--- src/rtl/quad_corr_pkg.sv ---
// Shared definitions for the quad correlator peak scheduler: default sizes,
// controller state encoding and the index-width helper.
package quad_corr_pkg;

  localparam int NCORRS   = 4;
  localparam int CORRBITS = 13;
  localparam int WINBITS  = 8;
  localparam int LATENCY  = 6;

  typedef enum logic [1:0] {
    IDLE  = 2'd0,
    ACCUM = 2'd1,
    HOLD  = 2'd2
  } state_e;

  // Width of an index into n items; never narrower than one bit.
  function automatic int idx_w(input int n);
    return (n <= 1) ? 1 : $clog2(n);
  endfunction

endpackage

--- src/rtl/quad_corr_max4.sv ---
// Combinational maximum over N packed unsigned values, reporting the value and
// its position. On equal values the lowest position wins.
module quad_corr_max4
  import quad_corr_pkg::*;
#(
  parameter int N  = NCORRS,
  parameter int W  = CORRBITS,
  parameter int IW = idx_w(N)
) (
  input  logic [N*W-1:0] vals,
  output logic [W-1:0]   max_val,
  output logic [IW-1:0]  max_idx
);

  // Linear scan; strict greater-than keeps the earliest position on ties.
  always_comb begin
    max_val = vals[W-1:0];
    max_idx = '0;
    for (int k = 1; k < N; k++) begin
      if (vals[k*W +: W] > max_val) begin
        max_val = vals[k*W +: W];
        max_idx = IW'(k);
      end
    end
  end

endmodule

--- src/rtl/quad_corr_peak_ctrl.sv ---
// Windowed peak scheduler behind the four-way correlator.
// Delays sample_valid by the correlator latency, scans the correlation outputs
// over a programmed number of qualified cycles and hands the largest value,
// its correlation index and its cycle offset to a valid/ready consumer.
// Build option: QUAD_CORR_PEAK_AUTOREARM_EN - when defined, accepting a
// result restarts the window immediately with the previously latched settings.
module quad_corr_peak_ctrl #(
  parameter int NCORRS   = quad_corr_pkg::NCORRS,
  parameter int CORRBITS = quad_corr_pkg::CORRBITS,
  parameter int WINBITS  = quad_corr_pkg::WINBITS,
  parameter int LATENCY  = quad_corr_pkg::LATENCY,
  parameter int IW       = quad_corr_pkg::idx_w(NCORRS)
) (
  input  logic                       clk,
  input  logic                       rst_n,
  input  logic [NCORRS*CORRBITS-1:0] corr_in,
  input  logic                       sample_valid,
  input  logic                       arm,
  input  logic                       abort,
  input  logic [WINBITS-1:0]         window_len,
  input  logic [CORRBITS-1:0]        threshold,
  output logic                       busy,
  output logic                       peak_valid,
  input  logic                       peak_ready,
  output logic [CORRBITS-1:0]        peak_value,
  output logic [IW-1:0]              peak_index,
  output logic [WINBITS-1:0]         peak_offset,
  output logic                       peak_over_thresh
);

  import quad_corr_pkg::*;

  state_e               state_q, state_d;
  logic [LATENCY-1:0]   vld_sr_q, vld_sr_d;
  logic                 vld_d;
  logic [WINBITS-1:0]   len_q, len_d;
  logic [CORRBITS-1:0]  thr_q, thr_d;
  logic [CORRBITS-1:0]  max_q, max_d;
  logic [IW-1:0]        idx_q, idx_d;
  logic [WINBITS-1:0]   off_q, off_d;
  logic [WINBITS-1:0]   cnt_q, cnt_d;
  logic [CORRBITS-1:0]  pval_q, pval_d;
  logic [IW-1:0]        pidx_q, pidx_d;
  logic [WINBITS-1:0]   poff_q, poff_d;
  logic                 pover_q, pover_d;

  logic [CORRBITS-1:0]  cand_val;
  logic [IW-1:0]        cand_idx;
  logic                 take;
  logic [CORRBITS-1:0]  fin_val;
  logic [IW-1:0]        fin_idx;
  logic [WINBITS-1:0]   fin_off;

  quad_corr_max4 #(
    .N  (NCORRS),
    .W  (CORRBITS),
    .IW (IW)
  ) u_max (
    .vals    (corr_in),
    .max_val (cand_val),
    .max_idx (cand_idx)
  );

  assign vld_d = vld_sr_q[LATENCY-1];

  // Qualifier delay line so vld_d lines up with the correlator outputs.
  always_comb begin
    vld_sr_d    = vld_sr_q;
    vld_sr_d[0] = sample_valid;
    for (int k = 1; k < LATENCY; k++) begin
      vld_sr_d[k] = vld_sr_q[k-1];
    end
  end

  // Running-max merge; the first qualified cycle of a window always loads.
  always_comb begin
    take    = (cnt_q == '0) || (cand_val > max_q);
    fin_val = take ? cand_val : max_q;
    fin_idx = take ? cand_idx : idx_q;
    fin_off = take ? cnt_q    : off_q;
  end

  // Next-state and datapath updates; abort outranks completion and acceptance.
  always_comb begin
    state_d = state_q;
    len_d   = len_q;
    thr_d   = thr_q;
    max_d   = max_q;
    idx_d   = idx_q;
    off_d   = off_q;
    cnt_d   = cnt_q;
    pval_d  = pval_q;
    pidx_d  = pidx_q;
    poff_d  = poff_q;
    pover_d = pover_q;
    case (state_q)
      IDLE: begin
        if (arm) begin
          len_d   = window_len;
          thr_d   = threshold;
          max_d   = '0;
          idx_d   = '0;
          off_d   = '0;
          cnt_d   = '0;
          state_d = ACCUM;
        end
      end
      ACCUM: begin
        if (abort) begin
          state_d = IDLE;
        end else if (vld_d) begin
          max_d = fin_val;
          idx_d = fin_idx;
          off_d = fin_off;
          cnt_d = cnt_q + WINBITS'(1);
          // A zero length wraps the counter back to zero after 2^WINBITS cycles.
          if (cnt_d == len_q) begin
            pval_d  = fin_val;
            pidx_d  = fin_idx;
            poff_d  = fin_off;
            pover_d = (fin_val >= thr_q);
            state_d = HOLD;
          end
        end
      end
      HOLD: begin
        if (abort) begin
          state_d = IDLE;
        end else if (peak_ready) begin
`ifdef QUAD_CORR_PEAK_AUTOREARM_EN
          max_d   = '0;
          idx_d   = '0;
          off_d   = '0;
          cnt_d   = '0;
          state_d = ACCUM;
`else
          state_d = IDLE;
`endif
        end
      end
      default: state_d = IDLE;
    endcase
  end

  // State and datapath registers.
  always_ff @(posedge clk or negedge rst_n) begin
    if (!rst_n) begin
      state_q  <= IDLE;
      vld_sr_q <= '0;
      len_q    <= '0;
      thr_q    <= '0;
      max_q    <= '0;
      idx_q    <= '0;
      off_q    <= '0;
      cnt_q    <= '0;
      pval_q   <= '0;
      pidx_q   <= '0;
      poff_q   <= '0;
      pover_q  <= 1'b0;
    end else begin
      state_q  <= state_d;
      vld_sr_q <= vld_sr_d;
      len_q    <= len_d;
      thr_q    <= thr_d;
      max_q    <= max_d;
      idx_q    <= idx_d;
      off_q    <= off_d;
      cnt_q    <= cnt_d;
      pval_q   <= pval_d;
      pidx_q   <= pidx_d;
      poff_q   <= poff_d;
      pover_q  <= pover_d;
    end
  end

  assign busy             = (state_q != IDLE);
  assign peak_valid       = (state_q == HOLD);
  assign peak_value       = pval_q;
  assign peak_index       = pidx_q;
  assign peak_offset      = poff_q;
  assign peak_over_thresh = pover_q;

endmodule
--- config.mk ---
export PLATFORM = ihp-sg13g2
export DESIGN_NAME = quad_corr_peak_ctrl
export DESIGN_NICKNAME = d
export VERILOG_FILES = /design/src/rtl/quad_corr_pkg.sv /design/src/rtl/quad_corr_max4.sv /design/src/rtl/quad_corr_peak_ctrl.sv
export SDC_FILE = /design/constraint.sdc
export NUM_CORES = 1
export LEC_CHECK = 0
export ABC_AREA = 1
export ABC_CLOCK_PERIOD_IN_PS = 6500
export BUFFER_PORTS_ARGS = -buffer_cell sg13g2_buf_4
export CORE_UTILIZATION = 59
export CTS_BUF_LIST = sg13g2_buf_2 sg13g2_buf_4 sg13g2_buf_8
export CTS_CLUSTER_SIZE = 5
export DETAILED_ROUTE_END_ITERATION = 16
export PLACE_DENSITY_LB_ADDON = 0.08
export SLEW_MARGIN = 20
export SYNTH_ARGS = -nofsm -noshare
export SYNTH_HDL_FRONTEND = slang
export SYNTH_SLANG_ARGS = --single-unit
--- constraint.sdc ---
create_clock -name clk -period 6.5 [get_ports clk]
set_input_delay 1.3 -clock clk [delete_from_list [all_inputs] [get_ports clk]]
set_output_delay 1.3 -clock clk [all_outputs]
set_load 0.005 [all_outputs]
==> impl_results.md, run 1 <==
- CTS tree: done
- Final Max Slew Viols: 0
- R2r setup slk: 3.75 ns
- Reg2reg end: peak_offset[1]
- Crit. Startpoint: corr_in[1]
- Violated checks: fanout limit
- Worst Setup EP: peak_over_thresh
- DRT antenna net count: 0
- DRC: 0
- Status: complete, but fails checks
- Maxcap violations: 0
- Mean Syn Cell Area: 13.07 um^2
- Worst Setup Start Kind: input port
- Critical path's most frequent cell: nand2_2
- Worst-skew pair later-pin latency: 0.33 ns
- Power density cells: 166.9 nW/um^2
- Global placer's final weighted congestion: 0.5265
- Post-detail-place hpwl: 16690 um
- Ys Warns: 1
- RSZ-0062 raised after global routing: false
- Clk pin slew, worst setup/hold paths: 0.04 ns
- Metal4 wire len: 615 um
- Fin nets: 1014
- Max FO, Critical Path: 8
- Slew HR: 88.17%
- Initial antenna violation count: 0
- CP max stage cell: o21ai_1
- Setup violations, final: 0
- Fin. Hold Viols: 0
- Seq/Total Area, Yosys: 40.25%
- Most common cell in the netlist: nand2_1
- DR WL Metal3: 9359 um
- WP data arrival: 6.17 ns
- Post-synth top cells: 173 x nand2_1, 102 x inv_1, 84 x dfrbpq_1, 83 x o21ai_1, 70 x nor2_1
- Core area: 16840 um^2
- Die width: 166.6 um
- Worst Tran Pin Value: 0.2967 ns
- CTS sink count: 84
- Share of cells above drive strength 1: 18.84%
- DRT Pass-1 Iters: 4
- Worst slack, placed: 0.1663 ns
- Final Cycle Share: 91.61%
- Via count: 5491
- CP required: 6.71 ns
- Worst Setup End Kind: flip-flop
- Hold slack: 0.1918 ns
- Top cells by area, synth: dfrbpq_1 40%, nand2_1 12%, o21ai_1 7.4%
- Total die area: 27770 um^2
- Highest clock rate: 0.1679 GHz
- Final setup TNS: 0 ns
- Fin Clk Skew: 0.007203 ns
- Final WS setup: 0.5452 ns
- Crit path largest cell delay: 0.18 ns
- Area grow syn2layout: 19.63%
- Vias in the first global route: 5564
- Placed Cells: 909
- Fillers: 807
- Tap cells: 0
- Std-Cell Rows: 34
- Reg2reg start: cnt_q[0]
- Reg2reg path depth: 19
- Routed WL: 20460 um
- Final non-filler cell total: 945
- First DRT Iteration DRCs: 322
- Largest net degree at the start of global routing: 17
- Worst vdd ir: 3.739 mV
- Syn Nets: 861
- H-tree depth: 4
- I/O pin cnt: 105
- Leakage: 0.3675 uW
- Wl on Metal2: 10480 um
- Grt ovf: 0
- Top cell type's share of synthesized area: 40.25%
- Root buf cell: buf_4
- Port buffer count: 104
- First-pass GRT wire length: 33470 um
- # diodes: 0
- Synth area leader: dfrbpq_1
- CTS Buffer Depth: 2
- GR Util All Layers: 10.14%
- Critical setup path kind: in -> reg
- DR vias/cell: 5.811
- Post-Route Utilization: 72.62%
- Final min period: 5.955 ns
- Initial Util: 60.71%
- Synthesized area: 10220 um^2
- Num CTS Buffers: 17
- Unique masters post-synth: 32
- Ys flop type: dfrbpq_1
- Cells after Synth: 782
- Seq cells post-synth: 84
- DIE HEIGHT: 166.6 um
- Detailed-route wire length per cell: 21.65 um
- Max-fanout violation count: 1
- Hold Path Class: reg -> reg
-- routing by layer --
metal | global-route usage [%] | part of all wire (%)
Metal2 | 24.86 | 51
Metal3 | 16.62 | 46
Metal4 | 0 | 3.0
Metal5 | 0 | 0
-- metrics by stage --
step | total power (uW) | cell area, um^2
after floorplan | 1467 | 10220
after global placement | 1669 | 11720
after detailed placement | 1696 | 11720
after CTS | 2037 | 12170
after global routing | 2165 | 12230
final | 2041 | 12230
-- how the worst min path moves through the flow --
stage                start           to  slack, ns  cells past startpoint
3_3_place_gp   vld_sr_q[4]  vld_sr_q[5]       0.19                      0
4_1_cts        vld_sr_q[3]  vld_sr_q[4]       0.20                      0
6_report       vld_sr_q[3]  vld_sr_q[4]       0.19                      0
3_5_place_dp   vld_sr_q[4]  vld_sr_q[5]       0.19                      0
2_1_floorplan  vld_sr_q[0]  vld_sr_q[1]       0.18                      0
5_1_grt        vld_sr_q[3]  vld_sr_q[4]       0.20                      0
-- cell families after synthesis --
group,synth area share [%]
AOI/OAI and AO/OA,13.46
xor gates and xnor gates,2.130
buffers and inverters,9.335
DFF,40.25
muxes,2.840
and+or+nand+nor,31.98
-- critical path: cells and delay by family --
family                 cells  cell delay (ns)
AO/OA/AOI/OAI              5             0.60
buffers and inverters     11             1.21
AND/OR/NAND/NOR           53             3.04
-- area by class of cell --
cell class / count / area (um^2) / share of cell area, %
Inverter: 105 / 577.0 / 4.717
Clock buffer: 17 / 391.9 / 3.204
Timing Repair Buffer: 158 / 1927 / 15.75
Clock inverter: 12 / 65.32 / 0.5340
Sequential cell: 84 / 4115 / 33.64
Multi-Input combinational cell: 569 / 5155 / 42.14
-- cells in the final DEF, fill, tap and decap left out, drive strengths merged --
master and count:
nand2 211, xor2 2, nand2b 18, mux2 16, dfrbpq 84, and2 7, a21o 2, a21oi 40
xnor2 13, buf 175, nand4 7, inv 117, o21ai 83, nor4 4, nor3 8, a221oi 2
nand3 45, or2 1, nor2 74, nor2b 14, nand3b 4, a22oi 18
-- where the power goes --
group	internal, uW	switching [uW]
clock	191	142
sequential	950	83.4
combinational	302	372
-- registers in the layout (all words and copies together) (netlist names), 6 cells and up --
name         flops
cnt_q            8
len_q            8
max_q           13
off_q            8
peak_offset      8
peak_value      13
thr_q           13
vld_sr_q         6
-- what timing repair did --
action                                  in CTS  in global routing
endpoints found under the setup margin       0                  1
gates resized for setup                      0                  3
setup buffers                                0                  7
hold buffers                                 0                  0
Power figures use the tool's default switching activity.
==> run 2: changes to the inputs <==
--- a/config.mk
+++ b/config.mk
@@ -8,10 +8,13 @@
 export ABC_AREA = 1
 export ABC_CLOCK_PERIOD_IN_PS = 6500
 export BUFFER_PORTS_ARGS = -buffer_cell sg13g2_buf_4
+export CORE_MARGIN = 24
 export CORE_UTILIZATION = 59
 export CTS_BUF_LIST = sg13g2_buf_2 sg13g2_buf_4 sg13g2_buf_8
+export CTS_CLUSTER_DIAMETER = 80
 export CTS_CLUSTER_SIZE = 5
 export DETAILED_ROUTE_END_ITERATION = 16
+export MAX_ROUTING_LAYER = Metal4
 export PLACE_DENSITY_LB_ADDON = 0.08
 export SLEW_MARGIN = 20
 export SYNTH_ARGS = -nofsm -noshare
==> impl_results.md, run 2 (synthesis gave the netlist of run 1 again) <==
- Power density cells: 167.0 nW/um^2 (was 166.9 nW/um^2)
- Hold Path Class: reg -> reg (unchanged)
- Clk pin slew, worst setup/hold paths: 0.04 ns (about the same)
- Reg2reg path depth: 18 (was 19)
- Routed WL: 21150 um (was 20460 um)
- Fillers: 790 (was 807)
- I/O pin cnt: 105 (unchanged)
- DR vias/cell: 5.748 (was 5.811)
- Violated checks: fanout limit (unchanged)
- Max-fanout violation count: 1 (unchanged)
- Crit path largest cell delay: 0.22 ns (was 0.18 ns)
- Fin nets: 1013 (was 1014)
- Root buf cell: buf_4 (unchanged)
- DRT antenna net count: 0 (unchanged)
- GR Util All Layers: 12.53% (was 10.14%)
- Metal4 wire len: 664 um (was 615 um)
- Leakage: 0.3771 uW (was 0.3675 uW)
- Most frequent cells in the layout: 173 x nand2_1, 114 x inv_1, 105 x buf_4 (unchanged)
- DRC: 0 (unchanged)
- DRT Pass-1 Iters: 4 (unchanged)
- Initial Util: 60.49% (was 60.71%)
- Vias in the first global route: 5563 (was 5564)
- DR WL Metal3: 9767 um (was 9359 um)
- CTS Hold Bufs: 0 (unchanged)
- Grt ovf: 0 (unchanged)
- Worst-skew pair later-pin latency: 0.33 ns (about the same)
- Detailed-route wire length per cell: 22.41 um (was 21.65 um)
- Critical setup path kind: in -> reg (unchanged)
- Post-Route Utilization: 72.21% (was 72.62%)
- Share of cells above drive strength 1: 18.64% (was 18.84%)
- Via count: 5426 (was 5491)
- Post-detail-place hpwl: 17550 um (was 16690 um)
- Hold depth: 0 (unchanged)
- # diodes: 0 (unchanged)
- Worst vdd ir: 3.032 mV (was 3.739 mV)
- H-tree depth: 4 (unchanged)
- Setup violations, final: 0 (unchanged)
- Area grow syn2layout: 19.38% (was 19.63%)
- Slew HR: 87.45% (was 88.17%)
- Critical path's most frequent cell: nand2_2 (unchanged)
- Max FO, Critical Path: 8 (unchanged)
- Most common cell after layout, fill and taps aside: nand2_1 (unchanged)
- CTS sink count: 84 (unchanged)
- Largest net degree at the start of global routing: 17 (unchanged)
- Wl on Metal2: 10720 um (was 10480 um)
- Global placer's final weighted congestion: 0.6782 (was 0.5265)
- WP data arrival: 6.21 ns (was 6.17 ns)
- Final min period: 5.997 ns (was 5.955 ns)
- Std-Cell Rows: 34 (unchanged)
- Final Max Slew Viols: 0 (unchanged)
- Status: complete, but fails checks (unchanged)
- Die width: 179.6 um (was 166.6 um)
- Final Cycle Share: 92.27% (was 91.61%)
- CTS tree: done (unchanged)
- CP required: 6.71 ns (about the same)
- Port buffer count: 104 (unchanged)
- Worst Tran Pin Value: 0.3148 ns (was 0.2967 ns)
- Final setup TNS: 0 ns (unchanged)
- Initial antenna violation count: 0 (unchanged)
- Fin. Hold Viols: 0 (unchanged)
- CP max stage cell: o21ai_1 (unchanged)
- Highest clock rate: 0.1667 GHz (was 0.1679 GHz)
- First DRT Iteration DRCs: 397 (was 322)
- DIE HEIGHT: 179.6 um (was 166.6 um)
- Core area: 16900 um^2 (was 16840 um^2)
- Maxcap violations: 0 (unchanged)
- CTS Buffer Depth: 2 (unchanged)
- First-pass GRT wire length: 33850 um (was 33470 um)
- Fin Clk Skew: 0.006177 ns (was 0.007203 ns)
- Tap cells: 0 (unchanged)
- Num CTS Buffers: 17 (unchanged)
- Worst Setup End Kind: flip-flop (unchanged)
- Total die area: 32270 um^2 (was 27770 um^2)
- Worst Setup Start Kind: input port (unchanged)
run 2: area by class of cell:
| class | count | area [um^2] | area share, % |
|---|---|---|---|
| multi-input combinational | 569 | 5155 | 42.23 |
| timing repair buffer | 157 | 1901 | 15.58 |
| inverter | 105 | 577.0 | 4.727 |
| sequential | 84 | 4115 | 33.71 |
| clock inverter | 12 | 65.32 | 0.5352 |
| clock buffer | 17 | 391.9 | 3.211 |
run 2: worst paths after layout:
check | from | end | slack, ns
min | vld_sr_q[2] | vld_sr_q[3] | 0.20
max in group asynchronous | rst_n | cnt_q[0] | 4.40
min reg2reg | vld_sr_q[2] | vld_sr_q[3] | 0.20
min in group asynchronous | rst_n | thr_q[3] | 1.18
max | corr_in[14] | peak_over_thresh | 0.50
max reg2reg | cnt_q[0] | peak_offset[4] | 3.69
run 2: where the power goes:
part / internal (uW) / switching [uW]
registers: 950 / 83.0
clock network: 191 / 141
logic: 300 / 373
run 2: layer usage:
metal,GRT usage (%),up-vias,part of all wire (%)
Metal5,-,-,0
Metal3,14.98,122,46
Metal1,-,2898,-
Metal2,21.84,2406,51
Metal4,0.05676,0,3.1
run 2: repair_timing:
item	in CTS	in global routing
endpoints found under the hold margin	0	0
gates resized for setup	0	4
setup endpoints to repair	0	1
setup buffers	0	5
run 2: through the flow:
step	power (uW)	setup slack (ns)	instances	hold slack, ns	cell area [um^2]
2_1_floorplan	1467	1.132	782	0.1836	10220
3_3_place_gp	1672	0.3798	910	0.1837	11700
3_5_place_dp	1701	0.1683	910	0.1868	11700
4_1_cts	2038	0.4833	939	0.1994	12160
5_1_grt	2165	-0.004311	944	0.2025	12210
6_report	2038	0.5026	944	0.1976	12210
run 2: worst max-delay path: cells and delay by family:
family          cells  cell delay (ns)
buf+inv             8             0.94
compound gates      7             0.77
simple gates       47             3.16
